`src/rtl/alu_result_log.sv`:
```
// Result-capture stage behind the lab ALU: synchronised pushbuttons latch the ALU output into an
// accumulator (fed back as operand B) and a circular history buffer that can be stepped for display.
module alu_result_log #(
  parameter int unsigned WIDTH = 8,
  parameter int unsigned DEPTH = 4,
  localparam int unsigned PW = $clog2(DEPTH)
) (
  input  logic             CLOCK_50,
  input  logic             resetn,
  input  logic [WIDTH-1:0] alu_in,
  input  logic             capture_n,
  input  logic             clear_n,
  input  logic             view_n,
  output logic [WIDTH-1:0] acc_q,
  output logic             capture_pulse,
  output logic [WIDTH-1:0] hist_q,
  output logic [PW-1:0]    view_idx,
  output logic [PW:0]      hist_count,
  output logic             full
);

  localparam logic [PW:0]   FullCount = (PW+1)'(DEPTH);
  localparam logic [PW:0]   CountOne  = (PW+1)'(1);
  localparam logic [PW-1:0] PtrOne    = PW'(1);

  // Button bit order: [0] capture, [1] clear, [2] view.
  logic [2:0] raw;
  logic [2:0] s1_q, s2_q, s3_q;
  logic [2:0] press;

  logic cap, clr, vw, do_cap;

  logic [WIDTH-1:0] mem [DEPTH];
  logic [PW-1:0]    wr_ptr_q;
  logic [PW-1:0]    view_q;
  logic [PW:0]      count_q;
  logic [PW-1:0]    rd_ptr;

  assign raw = {view_n, clear_n, capture_n};

  // While in reset s2/s3 both track s1, so a falling edge that lands inside the reset window is
  // absorbed and never produces a press pulse; released buttons settle to all ones.
  always_ff @(posedge CLOCK_50) begin
    s1_q <= raw;
    s2_q <= s1_q;
    if (!resetn) begin
      s3_q <= s1_q;
    end else begin
      s3_q <= s2_q;
    end
  end

  assign press  = s3_q & ~s2_q;
  assign cap    = press[0];
  assign clr    = press[1];
  assign vw     = press[2];
  assign do_cap = cap & ~clr;

  assign capture_pulse = do_cap;

  always_ff @(posedge CLOCK_50) begin
    if (!resetn) begin
      acc_q    <= '0;
      wr_ptr_q <= '0;
      view_q   <= '0;
      count_q  <= '0;
    end else begin
      if (clr) begin
        acc_q <= '0;
      end else if (cap) begin
        acc_q <= alu_in;
      end

      if (do_cap) begin
        wr_ptr_q <= wr_ptr_q + PtrOne;
        view_q   <= '0;
        if (count_q != FullCount) begin
          count_q <= count_q + CountOne;
        end
      end else if (vw) begin
        if (count_q <= CountOne) begin
          view_q <= '0;
        end else if ({1'b0, view_q} == count_q - CountOne) begin
          view_q <= '0;
        end else begin
          view_q <= view_q + PtrOne;
        end
      end
    end
  end

  // History storage is not reset; stale entries are masked by count_q.
  always_ff @(posedge CLOCK_50) begin
    if (resetn && do_cap) begin
      mem[wr_ptr_q] <= alu_in;
    end
  end

  assign rd_ptr     = wr_ptr_q - PtrOne - view_q;
  assign hist_q     = (count_q != '0) ? mem[rd_ptr] : '0;
  assign view_idx   = view_q;
  assign hist_count = count_q;
  assign full       = (count_q == FullCount);

endmodule
```
`config.mk`:
```
export PLATFORM = asap7
export DESIGN_NAME = alu_result_log
export DESIGN_NICKNAME = d
export VERILOG_FILES = /design/src/rtl/alu_result_log.sv
export SDC_FILE = /design/constraint.sdc
export NUM_CORES = 1
export LEC_CHECK = 0
export ABC_CLOCK_PERIOD_IN_PS = 810
export BUFFER_PORTS_ARGS = -buffer_cell BUFx2_ASAP7_75t_R
export CORE_MARGIN = 2
export CORE_UTILIZATION = 36
export CORNER = WC
export CTS_BUF_LIST = BUFx4_ASAP7_75t_R
export DETAILED_ROUTE_END_ITERATION = 8
export GPL_ROUTABILITY_DRIVEN = 0
export MAX_ROUTING_LAYER = M5
export RECOVER_POWER = 50
export SLEW_MARGIN = 20
export SYNTH_ARGS = -nofsm -noshare
export SYNTH_HDL_FRONTEND = slang
export SYNTH_SLANG_ARGS = --single-unit
export TNS_END_PERCENT = 30
```
`constraint.sdc`:
```
# times in ps, capacitances in fF
create_clock -name CLOCK_50 -period 810 [get_ports CLOCK_50]
set_input_delay 243 -clock CLOCK_50 [delete_from_list [all_inputs] [get_ports CLOCK_50]]
set_output_delay 243 -clock CLOCK_50 [all_outputs]
set_load 1 [all_outputs]
```
# Word-level counts from Yosys, hierarchy flattened
# Memories as Yosys holds them, arrays and structs flattened.
# Index checks and enable logic that the tools add are counted.
# word_totals
regBits,24
ram_bits,32
in_bits,13
output_inout_bits,23
word_cells,34
n_memories,1
# classes
addsub,6
n_lt_le_gt_ge,1
n_eq_ne,3
muxes,6
bitwise_logic,5
reduce_logical,5
# mem_list
name,words,word_bits,read_ports,rd_clocked_by_memory_dff,write_ports,line,source
mem,4,8,1,0,1,33,logic [WIDTH-1:0] mem [DEPTH];
# ops
cell,n
$mux 8,1
$add 2x1->2 const B,2
$mux 2,2
$reduce_or 2->1,2
$add 3x1->3 const B,1
$and 3x3->3,1
$eq 2x3->1,1
$eq 3x3->1 const B,1
$le 3x1->1 const B,1
$mux 3,1
$ne 3x3->1 const B,1
$not 3->3,1
$reduce_bool 3->1,1
$sub 3x1->3 const B,1
$mux 1,2
$not 1->1,2
$reduce_and 2->1,1
$sub 2x1->2 const B,1
$sub 2x2->2,1
$and 1x1->1,1
$logic_and 1x1->1,1

# Longest topological paths before layout
# Gate-level depths: netlist of run 1.
# depth
depth_word,7
depth_mapped,6
mapped_depth_nobuf,5

# Least setup slack after synthesis of run 1
# OpenSTA, ideal clock, no wires.
# synth_path
path_type,reg-to-output
startpoint,reg wr_ptr_q[1]
endpoint,out hist_q[6]
arrival_ps,356.9
required_ps,567.0
path_slack_ps,210.1
stages_incl_launch_ff,7
n_path_buf,2
cell_sequence,DFFHQNx1 -> XOR2x1 -> BUFx6f -> AO21x1 -> AO21x1 -> AO32x1 -> BUFx3
# synth_between
elab_chain_len,4
# synth_lines
item,line,source
"start, declared",34,logic [PW-1:0] wr_ptr_q;
"start signal, assigned",75,wr_ptr_q <= wr_ptr_q + PtrOne;
$sub 2x1->2,99,assign rd_ptr = wr_ptr_q - PtrOne - view_q;
$sub 2x2->2,99,
$mem_v2 4x8,n/a,
$mux 8,100,assign hist_q = (count_q != '0) ? mem[rd_ptr] : '0;
"end, declared",16,"output logic [WIDTH-1:0] hist_q,"
# Every way passes these cells.

# Worst setup path in the final report of run 1
# layout_path
startpoint,reg wr_ptr_q[1]
endpoint,out hist_q[3]
# The elaborated chain is that of the path after synthesis.

==> metrics.md, run 1 <==
| Metric | Value |
|---|---|
| Latest clock arrival within the worst-skew pair | `85 ps` |
| Area of the die | `between 200 and 250 µm²` |
| R2r setup slk | `between 300 and 400 ps` |
| Yosys Warn Count | `1` |
| Grt ovf | `0` |
| Final total power | `141 µW` |
| Slew Limit Headroom | `between 40% and 50%` |
| Die Y | `roughly 14 µm` |
| Post-Place Worst Slack | `roughly 140 ps` |
| Max-Cap Viols | `0` |
| Required @ worst endpoint | `567 ps` |
| Tmin final | `about 770 ps` |
| Clock Sink Count | `between 50 and 60` |
| CTS buffer count | `5` |
| M4 wire length | `about 87 µm` |
| First-pass GRT wire length | `1260 µm` |
| DR WL/cell | `1.95 µm` |
| Layout cell share with drive strength beyond 1 | `28.6%` |
| Initial core utilization | `37.5%` |
| Top layer in use | `M5` |
| # setup viols final | `0` |
| M2 Routed Length | `~350 µm` |
| Max FO, Critical Path | `12` |
| Most frequent CP cell | `BUFx2` |
| Die X | `~14 µm` |
| Post-route setup TNS | `0 ps` |
| Clk root buf | `BUFx4` |
| Layout Utilization | `40.6%` |
| Fmax achieved | `approximately 1300 MHz` |
| Crit path buf inv count | `2` |
| Drt pass-1 iters | `3` |
| Inst Count DP | `399` |
| Critical Path End Type | `primary output` |
| Cts hold-fix bufs | `0` |
| Post-CTS Setup Bufs | `0` |
| Final HPWL DP | `591 µm` |
| Clk slew on worst S/H paths | `~44 ps` |
| CP max stage delay | `approximately 110 ps` |
| Post-cts sizing count | `0` |
| Post-Synthesis Cells | `between 300 and 400` |
| Critical Path, Cell by Cell | `XOR2x1, BUFx2, NAND2x1, OA211x2, OR3x1, BUFx2` |
| Largest net degree at the start of global routing | `36` |
| Post-layout worst setup margin | `approximately 45 ps` |
| Yosys cell types | `25` |
| Worst slew pin tran | `188 ps` |
| M3 Routed Length | `about 330 µm` |
| Mapped Avg Cell Area | `0.121 µm²` |
| Slew Viols, Final | `0` |
| Port Buffers | `35` |
| Hold Fails Final Rpt | `0` |
| Static Leak | `about 500 nW` |
| H-tree Lvls | `2` |
| Setup CP Type | `reg2out` |
| DR vias | `roughly 2,700` |
| Cell Count, Final, Fillers Out | `about 400` |
| Hold_ws | `roughly 66 ps` |
| Net count, final | `between 300 and 400` |
| Final worst-path cycle share | `between 90% and 100%` |
| Final instance area | `around 42 µm²` |
| Max VDD drop | `1010 µV` |
| Critical path arrival | `522 ps` |
| Area grow syn2layout | `8.07%` |
| Layout Skew | `between 5 and 6 ps` |
| Final antenna-violating net count | `0` |
| Vias in the first global route | `around 2,400` |
| Synth Cell Area | `approximately 38 µm²` |
| Num rows | `37` |
| CP delay by family, top | `flip-flops` |
| Number of DRC markers in iteration 0 | `107` |
| Sequential share of the synthesized area | `42.4%` |
| Syn Nets | `between 300 and 400` |
| Clock Path Buffers | `2` |
| Most frequent cells in the layout | `INVx1, DFFHQNx1, AO21x1` |
| CORE AREA | `about 100 µm²` |
| Drt total wl | `about 790 µm` |
| # IOs | `36` |
| RSZ-0062 raised after global routing | `no` |
| CP startpoint kind | `flip-flop` |
| DP Area | `40.9 µm²` |
| Crit-path slowest cell | `DFFHQNx1` |
| Total track usage | `6.05%` |
| Filler instances | `539` |
| Worst hold path class | `reg2reg` |
| Via-per-instance ratio | `just under 7` |
| Register bit total from synthesis | `56` |
| # diodes | `0` |
| Pwr dens | `between 3000 and 4000 nW/µm²` |
| DR DRC count | `0` |
| CTS tree | `built` |
| Run status | `finished, final reports clean` |
Yosys cell counts:
master    instances  share of area, %
AND2x2            1              0.23
AND3x1           27               6.1
AND4x1           10               2.7
AO211x2           1              0.61
AO21x1           40               9.1
AO31x2            1              0.61
AO32x1            1              0.30
AOI21x1           1              0.30
BUFx2            22               4.2
BUFx3             2              0.45
BUFx4f            1              0.30
BUFx6f            3               1.1
DFFHQNx1         56                42
INVx1            55               6.3
INVx2             3              0.45
NAND2x1          15               3.4
NAND3x1           1              0.42
NOR2x1            5               1.1
OA211x2          25               7.6
OA21x2           19               5.0
OR3x1            21               4.8
OR4x1             3              0.80
XNOR2x2           2              0.83
XOR2x1            1              0.45
XOR2x2            1              0.42
report_power, final:
part	internal (mW)	switching [mW]
clock network	0.0108	0.0190
registers	0.0778	0.00492
logic	0.0142	0.0138
total	0.103	0.0377
kinds of logic (layout without fill, tap and decap cells):
logic type      count (synthesis)  in the layout  synth area share [%]
compound gates                 88             88                  23.5
buf+inv                        86            101                  12.8
simple gates                   83             83                  19.6
flops                          56             56                  42.4
xor+xnor                        4              4                  1.71
cell type report:
cell class | instances | area [µm²] | area share (%)
multi-input combinational | 175 | 17.2 | 41.4
timing repair buffer | 36 | 2.62 | 6.31
clock buffer | 6 | 0.612 | 1.47
sequential | 56 | 16.3 | 39.3
clock inverter | 1 | 0.0583 | 0.140
inverter | 58 | 2.57 | 6.17
tap | 74 | 2.16 | 5.19
per-layer routing:
layer | track usage [%] | vias up
M7 | - | -
M6 | - | 0
M1 | - | 1084
M5 | 1.25 | 0
M2 | 11.8 | 1482
M4 | 2.11 | 24
M3 | 7.71 | 146
state kept, by name, indices dropped and copies added (netlist names):
name        cells
hist_count      3
view_idx        2
s1_q            3
s3_q            3
s2_q            3
mem            32
wr_ptr_q        2
acc_q           8
path summary, 6_finish.rpt:
kind / start / cells past startpoint / endpoint
max: wr_ptr_q[1] / 6 / hist_q[3]
min: s1_q[2] / 1 / s2_q[2]
max reg2reg: s2_q[0] / 4 / mem[3][6]
min reg2reg: s1_q[2] / 1 / s2_q[2]
(Power assumes the default switching activity.)
==> run 2: changes to the inputs <==
ABC_CLOCK_PERIOD_IN_PS = 930   (was 810)
clock period = 930 ps   (was 810 ps; I/O delays follow)
==> run 2 against run 1 <==
Compared with the run above: setup slack improved by 86 ps; largest power group unchanged; count of clock-buffer cells in the layout unchanged; flip-flop and latch count unchanged; combinational power decreased by 13%; register-to-register slack improved by 110 ps; core utilization increased by 0.20 points; die area unchanged.
==> metrics.md, run 2 (synthesis results as in run 1) <==
| Metric | Value |
|---|---|
| Setup CP Type | `reg2out (unchanged)` |
| Via-per-instance ratio | `6.44 (was 6.74)` |
| Layout Utilization | `40.8% (was 40.6%)` |
| Required @ worst endpoint | `651 ps (was 567 ps)` |
| Area grow syn2layout | `8.60% (was 8.07%)` |
| CP delay by family, top | `flip-flops (unchanged)` |
| Post-route setup TNS | `0 ps (unchanged)` |
| Worst slew pin tran | `188 ps (about the same)` |
| Biggest regs | `mem (32), acc_q (8) (unchanged)` |
| Largest reg by FF count | `mem (unchanged)` |
| Max FO, Critical Path | `8 (was 12)` |
| CP Depth | `6 (unchanged)` |
| Post-layout worst setup margin | `131 ps (was 45.0 ps)` |
| Clk root buf | `BUFx4 (unchanged)` |
| Critical path arrival | `520 ps (was 522 ps)` |
| Tmin final | `~800 ps` |
| Clock Path Buffers | `2 (unchanged)` |
| DP Area | `40.9 µm² (about the same)` |
| Run status | `finished, final reports clean (unchanged)` |
| Post-Place Worst Slack | `170 ps (was 145 ps)` |
| Vias in the first global route | `2,389 (was 2,426)` |
| Drt total wl | `775 µm (was 793 µm)` |
| Final worst-path cycle share | `85.9%` |
| Critical Path, Cell by Cell | `XOR2x1, BUFx3, AOI21x1, OA211x2, OR3x1, BUFx2 (was XOR2x1, BUFx2, NAND2x1, OA211x2, OR3x1, BUFx2)` |
| Inst Count DP | `398 (was 399)` |
| Layout Skew | `5.49 ps (was 5.90 ps)` |
| # IOs | `36 (unchanged)` |
| Area of the die | `206 µm² (unchanged)` |
| # setup viols final | `0 (unchanged)` |
| Capturing point of the worst reg2reg path | `mem[3][4] (was mem[3][6])` |
| Initial core utilization | `37.5% (unchanged)` |
| Crit path buf inv count | `2 (unchanged)` |
| Grt ovf | `0 (unchanged)` |
| Pwr dens | `2950 nW/µm² (was 3390 nW/µm²)` |
| Crit-path slowest cell | `DFFHQNx1 (unchanged)` |
| Fmax achieved | `1250 MHz` |
| Port Buffers | `35 (unchanged)` |
| Total track usage | `5.89% (was 6.05%)` |
| Die Y | `14.3 µm (unchanged)` |
| CTS tree | `built (unchanged)` |
| Post-cts sizing count | `0 (unchanged)` |
| Hold Fails Final Rpt | `0 (unchanged)` |
| Max reg flops | `32 (unchanged)` |
| Die X | `14.3 µm (unchanged)` |
| Filler instances | `545 (was 539)` |
| DR vias | `2,629 (was 2,736)` |
| First-pass GRT wire length | `1220 µm (was 1260 µm)` |
| Clock Sink Count | `56 (unchanged)` |
| Num rows | `37 (unchanged)` |
| CP max stage delay | `115 ps (was 114 ps)` |
| Hold_ws | `65.5 ps (was 66.2 ps)` |
| CP startpoint kind | `flip-flop (unchanged)` |
| Latest clock arrival within the worst-skew pair | `84 ps (was 85 ps)` |
| Post-CTS Setup Bufs | `0 (unchanged)` |
| Slew Limit Headroom | `41.2% (was 41.4%)` |
| Most frequent cells in the layout | `INVx1, DFFHQNx1, AO21x1 (unchanged)` |
| Reg-to-Reg Start | `s2_q[0] (unchanged)` |
| Critical Path End Type | `primary output (unchanged)` |
| Max-Cap Viols | `0 (unchanged)` |
| R2r setup slk | `486 ps (was 375 ps)` |
| Static Leak | `508 nW (was 502 nW)` |
| Max VDD drop | `883 µV (was 1010 µV)` |
| Cell Count, Final, Fillers Out | `408 (was 406)` |
| DR WL/cell | `1.90 µm (was 1.95 µm)` |
| Worst hold path class | `reg2reg (unchanged)` |
| CTS buffer count | `5 (unchanged)` |
| Clk slew on worst S/H paths | `44 ps (about the same)` |
| Last element of the critical path | `hist_q[2] (was hist_q[3])` |
| H-tree Lvls | `2 (unchanged)` |
| Final total power | `123 µW (was 141 µW)` |
| Crit path from | `wr_ptr_q[1] (unchanged)` |
| Number of DRC markers in iteration 0 | `66 (was 107)` |
| Net count, final | `346 (was 345)` |
| Final HPWL DP | `572 µm (was 591 µm)` |
| Final antenna-violating net count | `0 (unchanged)` |
| Largest net degree at the start of global routing | `36 (unchanged)` |
| Layout cell share with drive strength beyond 1 | `29.0% (was 28.6%)` |
| Cts hold-fix bufs | `0 (unchanged)` |
| DR DRC count | `0 (unchanged)` |
| # diodes | `0 (unchanged)` |
| Slew Viols, Final | `0 (unchanged)` |
| Final instance area | `41.8 µm² (was 41.6 µm²)` |
| Drt pass-1 iters | `4 (was 3)` |
| CORE AREA | `102 µm² (unchanged)` |
| RSZ-0062 raised after global routing | `no (unchanged)` |
| Cell depth of the worst flop-to-flop path | `4 (unchanged)` |
[run 2: area by class of cell]
type | instances | area (µm²) | share of cell area, %
Sequential cell | 56 | 16.3 | 39.1
Tap cell | 74 | 2.16 | 5.16
Timing Repair Buffer | 37 | 2.76 | 6.59
Clock inverter | 2 | 0.131 | 0.314
Clock buffer | 6 | 0.612 | 1.47
Multi-Input combinational cell | 175 | 17.2 | 41.2
Inverter | 58 | 2.57 | 6.14
[run 2: report_power, final]
part           switching [mW]  leakage (nW)  total (mW)  internal, mW
registers             0.00403           160      0.0719        0.0677
logic                  0.0119           336      0.0246        0.0124
clock network          0.0171          11.7      0.0269       0.00975
total                  0.0330           508       0.123        0.0899
[run 2: per-layer routing]
metal / track usage (%) / routed length (µm) / vias to the layer above
M7: - / 0 / -
M6: - / 0 / 0
M5: 1.16 / 22 / 0
M4: 2.15 / 85 / 22
M3: 7.80 / 328 / 142
M2: 11.1 / 338 / 1378
M1: - / - / 1087
[run 2: worst min path at each step]
stage	from	to	depth (start not counted)
after floorplan	s1_q[1]	s2_q[1]	1
after global placement	s1_q[2]	s2_q[2]	1
after detailed placement	s1_q[2]	s2_q[2]	1
after CTS	s1_q[2]	s2_q[2]	1
after global routing	s1_q[1]	s2_q[1]	1
final	s1_q[2]	s2_q[2]	1
==> run 3: changes to the inputs <==
ABC_CLOCK_PERIOD_IN_PS = 920   (was 930)
clock period = 920 ps   (was 930 ps; I/O delays follow)
==> run 3 against run 2 <==
Compared with the run above: global-route usage about the same; critical path depth up 1; register-to-register slack worse by 10 ps; largest cell class unchanged; largest power group unchanged.
==> metrics.md, run 3 (synthesis results as in run 1) <==
| Metric | Value |
|---|---|
| Post-Place Worst Slack | `162 ps (was 170 ps)` |
| Post-cts sizing count | `0 (unchanged)` |
| Tmin final | `between 700 and 800 ps` |
| DR vias | `2,634 (was 2,629)` |
| CTS buffer count | `5 (unchanged)` |
| Clock Path Buffers | `2 (unchanged)` |
| CP startpoint kind | `flip-flop (unchanged)` |
| Max VDD drop | `922 µV (was 883 µV)` |
| Worst hold path class | `reg2reg (unchanged)` |
| Final HPWL DP | `574 µm (was 572 µm)` |
| # diodes | `0 (unchanged)` |
| Crit path buf inv count | `3 (was 2)` |
| Min-delay src | `s1_q[1] (was s1_q[2])` |
| Layout cell share with drive strength beyond 1 | `29.0% (unchanged)` |
| # setup viols final | `0 (unchanged)` |
| # IOs | `36 (unchanged)` |
| Drt total wl | `776 µm (was 775 µm)` |
| Reg-to-Reg Start | `s2_q[0] (unchanged)` |
| Post-route setup TNS | `0 ps (unchanged)` |
| DR DRC count | `0 (unchanged)` |
| Area of the die | `206 µm² (unchanged)` |
| Clk root buf | `BUFx4 (unchanged)` |
| DP Area | `40.9 µm² (unchanged)` |
| Vias in the first global route | `2,405 (was 2,389)` |
| Cell depth of the worst flop-to-flop path | `4 (unchanged)` |
| Number of DRC markers in iteration 0 | `68 (was 66)` |
| Crit-path slowest cell | `DFFHQNx1 (unchanged)` |
| Final instance area | `41.9 µm² (was 41.8 µm²)` |
| First-pass GRT wire length | `1220 µm (unchanged)` |
| Fmax achieved | `approximately 1300 MHz` |
| Num rows | `37 (unchanged)` |
| Largest reg by FF count | `mem (unchanged)` |
| Latest clock arrival within the worst-skew pair | `89 ps (was 84 ps)` |
| Die Y | `14.3 µm (unchanged)` |
| Biggest regs | `mem (32), acc_q (8) (unchanged)` |
| CORE AREA | `102 µm² (unchanged)` |
| DR WL/cell | `1.90 µm (about the same)` |
| Clk slew on worst S/H paths | `52 ps (was 44 ps)` |
| Critical path arrival | `519 ps (was 520 ps)` |
| Die X | `14.3 µm (unchanged)` |
| Hold path cells | `1 (unchanged)` |
| Most frequent CP cell | `BUFx4f` |
| Post-CTS Setup Bufs | `0 (unchanged)` |
| Area grow syn2layout | `8.79% (was 8.60%)` |
| Slew Viols, Final | `0 (unchanged)` |
| RSZ-0062 raised after global routing | `no (unchanged)` |
| Required @ worst endpoint | `644 ps (was 651 ps)` |
| Final worst-path cycle share | `just under 90%` |
| Drt pass-1 iters | `4 (unchanged)` |
| Max-Cap Viols | `0 (unchanged)` |
| Via-per-instance ratio | `6.46 (was 6.44)` |
| Setup CP Type | `reg2out (unchanged)` |
| Critical Path, Cell by Cell | `XOR2x1, BUFx4f, BUFx4f, NAND2x1, OA211x2, OR3x1, BUFx2 (was XOR2x1, BUFx3, AOI21x1, OA211x2, OR3x1, BUFx2)` |
| Hold Fails Final Rpt | `0 (unchanged)` |
| Critical Path End Type | `primary output (unchanged)` |
| Run status | `finished, final reports clean (unchanged)` |
| Grt ovf | `0 (unchanged)` |
| Largest net degree at the start of global routing | `36 (unchanged)` |
| Total track usage | `5.88% (was 5.89%)` |
| Max reg flops | `32 (unchanged)` |
| Crit path from | `wr_ptr_q[1] (unchanged)` |
| Most frequent cells in the layout | `INVx1, DFFHQNx1, AO21x1 (unchanged)` |
| Layout Skew | `8.96 ps (was 5.49 ps)` |
| CP Depth | `7 (was 6)` |
| Clock Sink Count | `56 (unchanged)` |
| Layout Utilization | `40.8% (about the same)` |
| Slew Limit Headroom | `40.8% (was 41.2%)` |
| Final total power | `126 µW (was 123 µW)` |
| H-tree Lvls | `2 (unchanged)` |
| Pwr dens | `3010 nW/µm² (was 2950 nW/µm²)` |
| Initial core utilization | `37.5% (unchanged)` |
| Static Leak | `510 nW (was 508 nW)` |
| Post-layout worst setup margin | `125 ps (was 131 ps)` |
| Net count, final | `346 (unchanged)` |
| Cts hold-fix bufs | `0 (unchanged)` |
| CP max stage delay | `118 ps (was 115 ps)` |
| CP delay by family, top | `buffers and inverters (was flip-flops)` |
| Worst slew pin tran | `189 ps (was 188 ps)` |
| Port Buffers | `35 (unchanged)` |
| Max FO, Critical Path | `9 (was 8)` |
| Final antenna-violating net count | `0 (unchanged)` |
| CTS tree | `built (unchanged)` |
-- run 3: cell count changes in the layout (fill, tap and decap cells not counted) --
cell and change:
INVx5 +2, BUFx3 -1, BUFx4 -1, BUFx4f +1, INVx2 -1
-- run 3: metrics by stage --
stage / hold slack [ps] / instances
floorplan: 65.1 / 317
global placement: 65.4 / 398
detailed placement: 66.4 / 398
CTS: 66.5 / 406
global route: 69.6 / 408
finish: 65.8 / 408
-- run 3: final cells by class --
class                      instances  area [µm²]
multi-input combinational        175        17.2
clock inverter                     3       0.277
inverter                          58        2.57
timing repair buffer              37        2.78
clock buffer                       5       0.510
fill                             547        60.6
sequential                        56        16.3
tap                               74        2.16
-- run 3: path summary, 6_finish.rpt --
kind / slack [ps] / to
setup / recovery: 125 / hist_q[3]
hold / removal: 66 / s2_q[1]
setup reg to reg: 476 / mem[3][4]
hold reg to reg: 66 / s2_q[1]
-- run 3: worst register-to-register path: cells and delay by family, from the launching register on --
family,cells,stage delay (ps)
flip-flops,1,156
AO/OA/AOI/OAI,1,51
AND/OR/NAND/NOR,2,169
buffers and inverters,1,45
-- run 3: power by group --
| group | total, mW | internal, mW | switching [mW] |
|---|---|---|---|
| logic | 0.0249 | 0.0126 | 0.0121 |
| registers | 0.0726 | 0.0684 | 0.00397 |
| clock network | 0.0284 | 0.00933 | 0.0191 |
-- run 3: metal layers --
layer | up-vias | part of all wire (%) | global-route usage [%] | wire [µm]
M1 | 1087 | - | - | -
M2 | 1391 | 45 | 10.7 | 348
M3 | 134 | 43 | 8.11 | 331
M4 | 22 | 9.9 | 2.15 | 77
M5 | 0 | 2.6 | 1.14 | 20
M6 | 0 | 0 | - | 0
M7 | - | 0 | - | 0
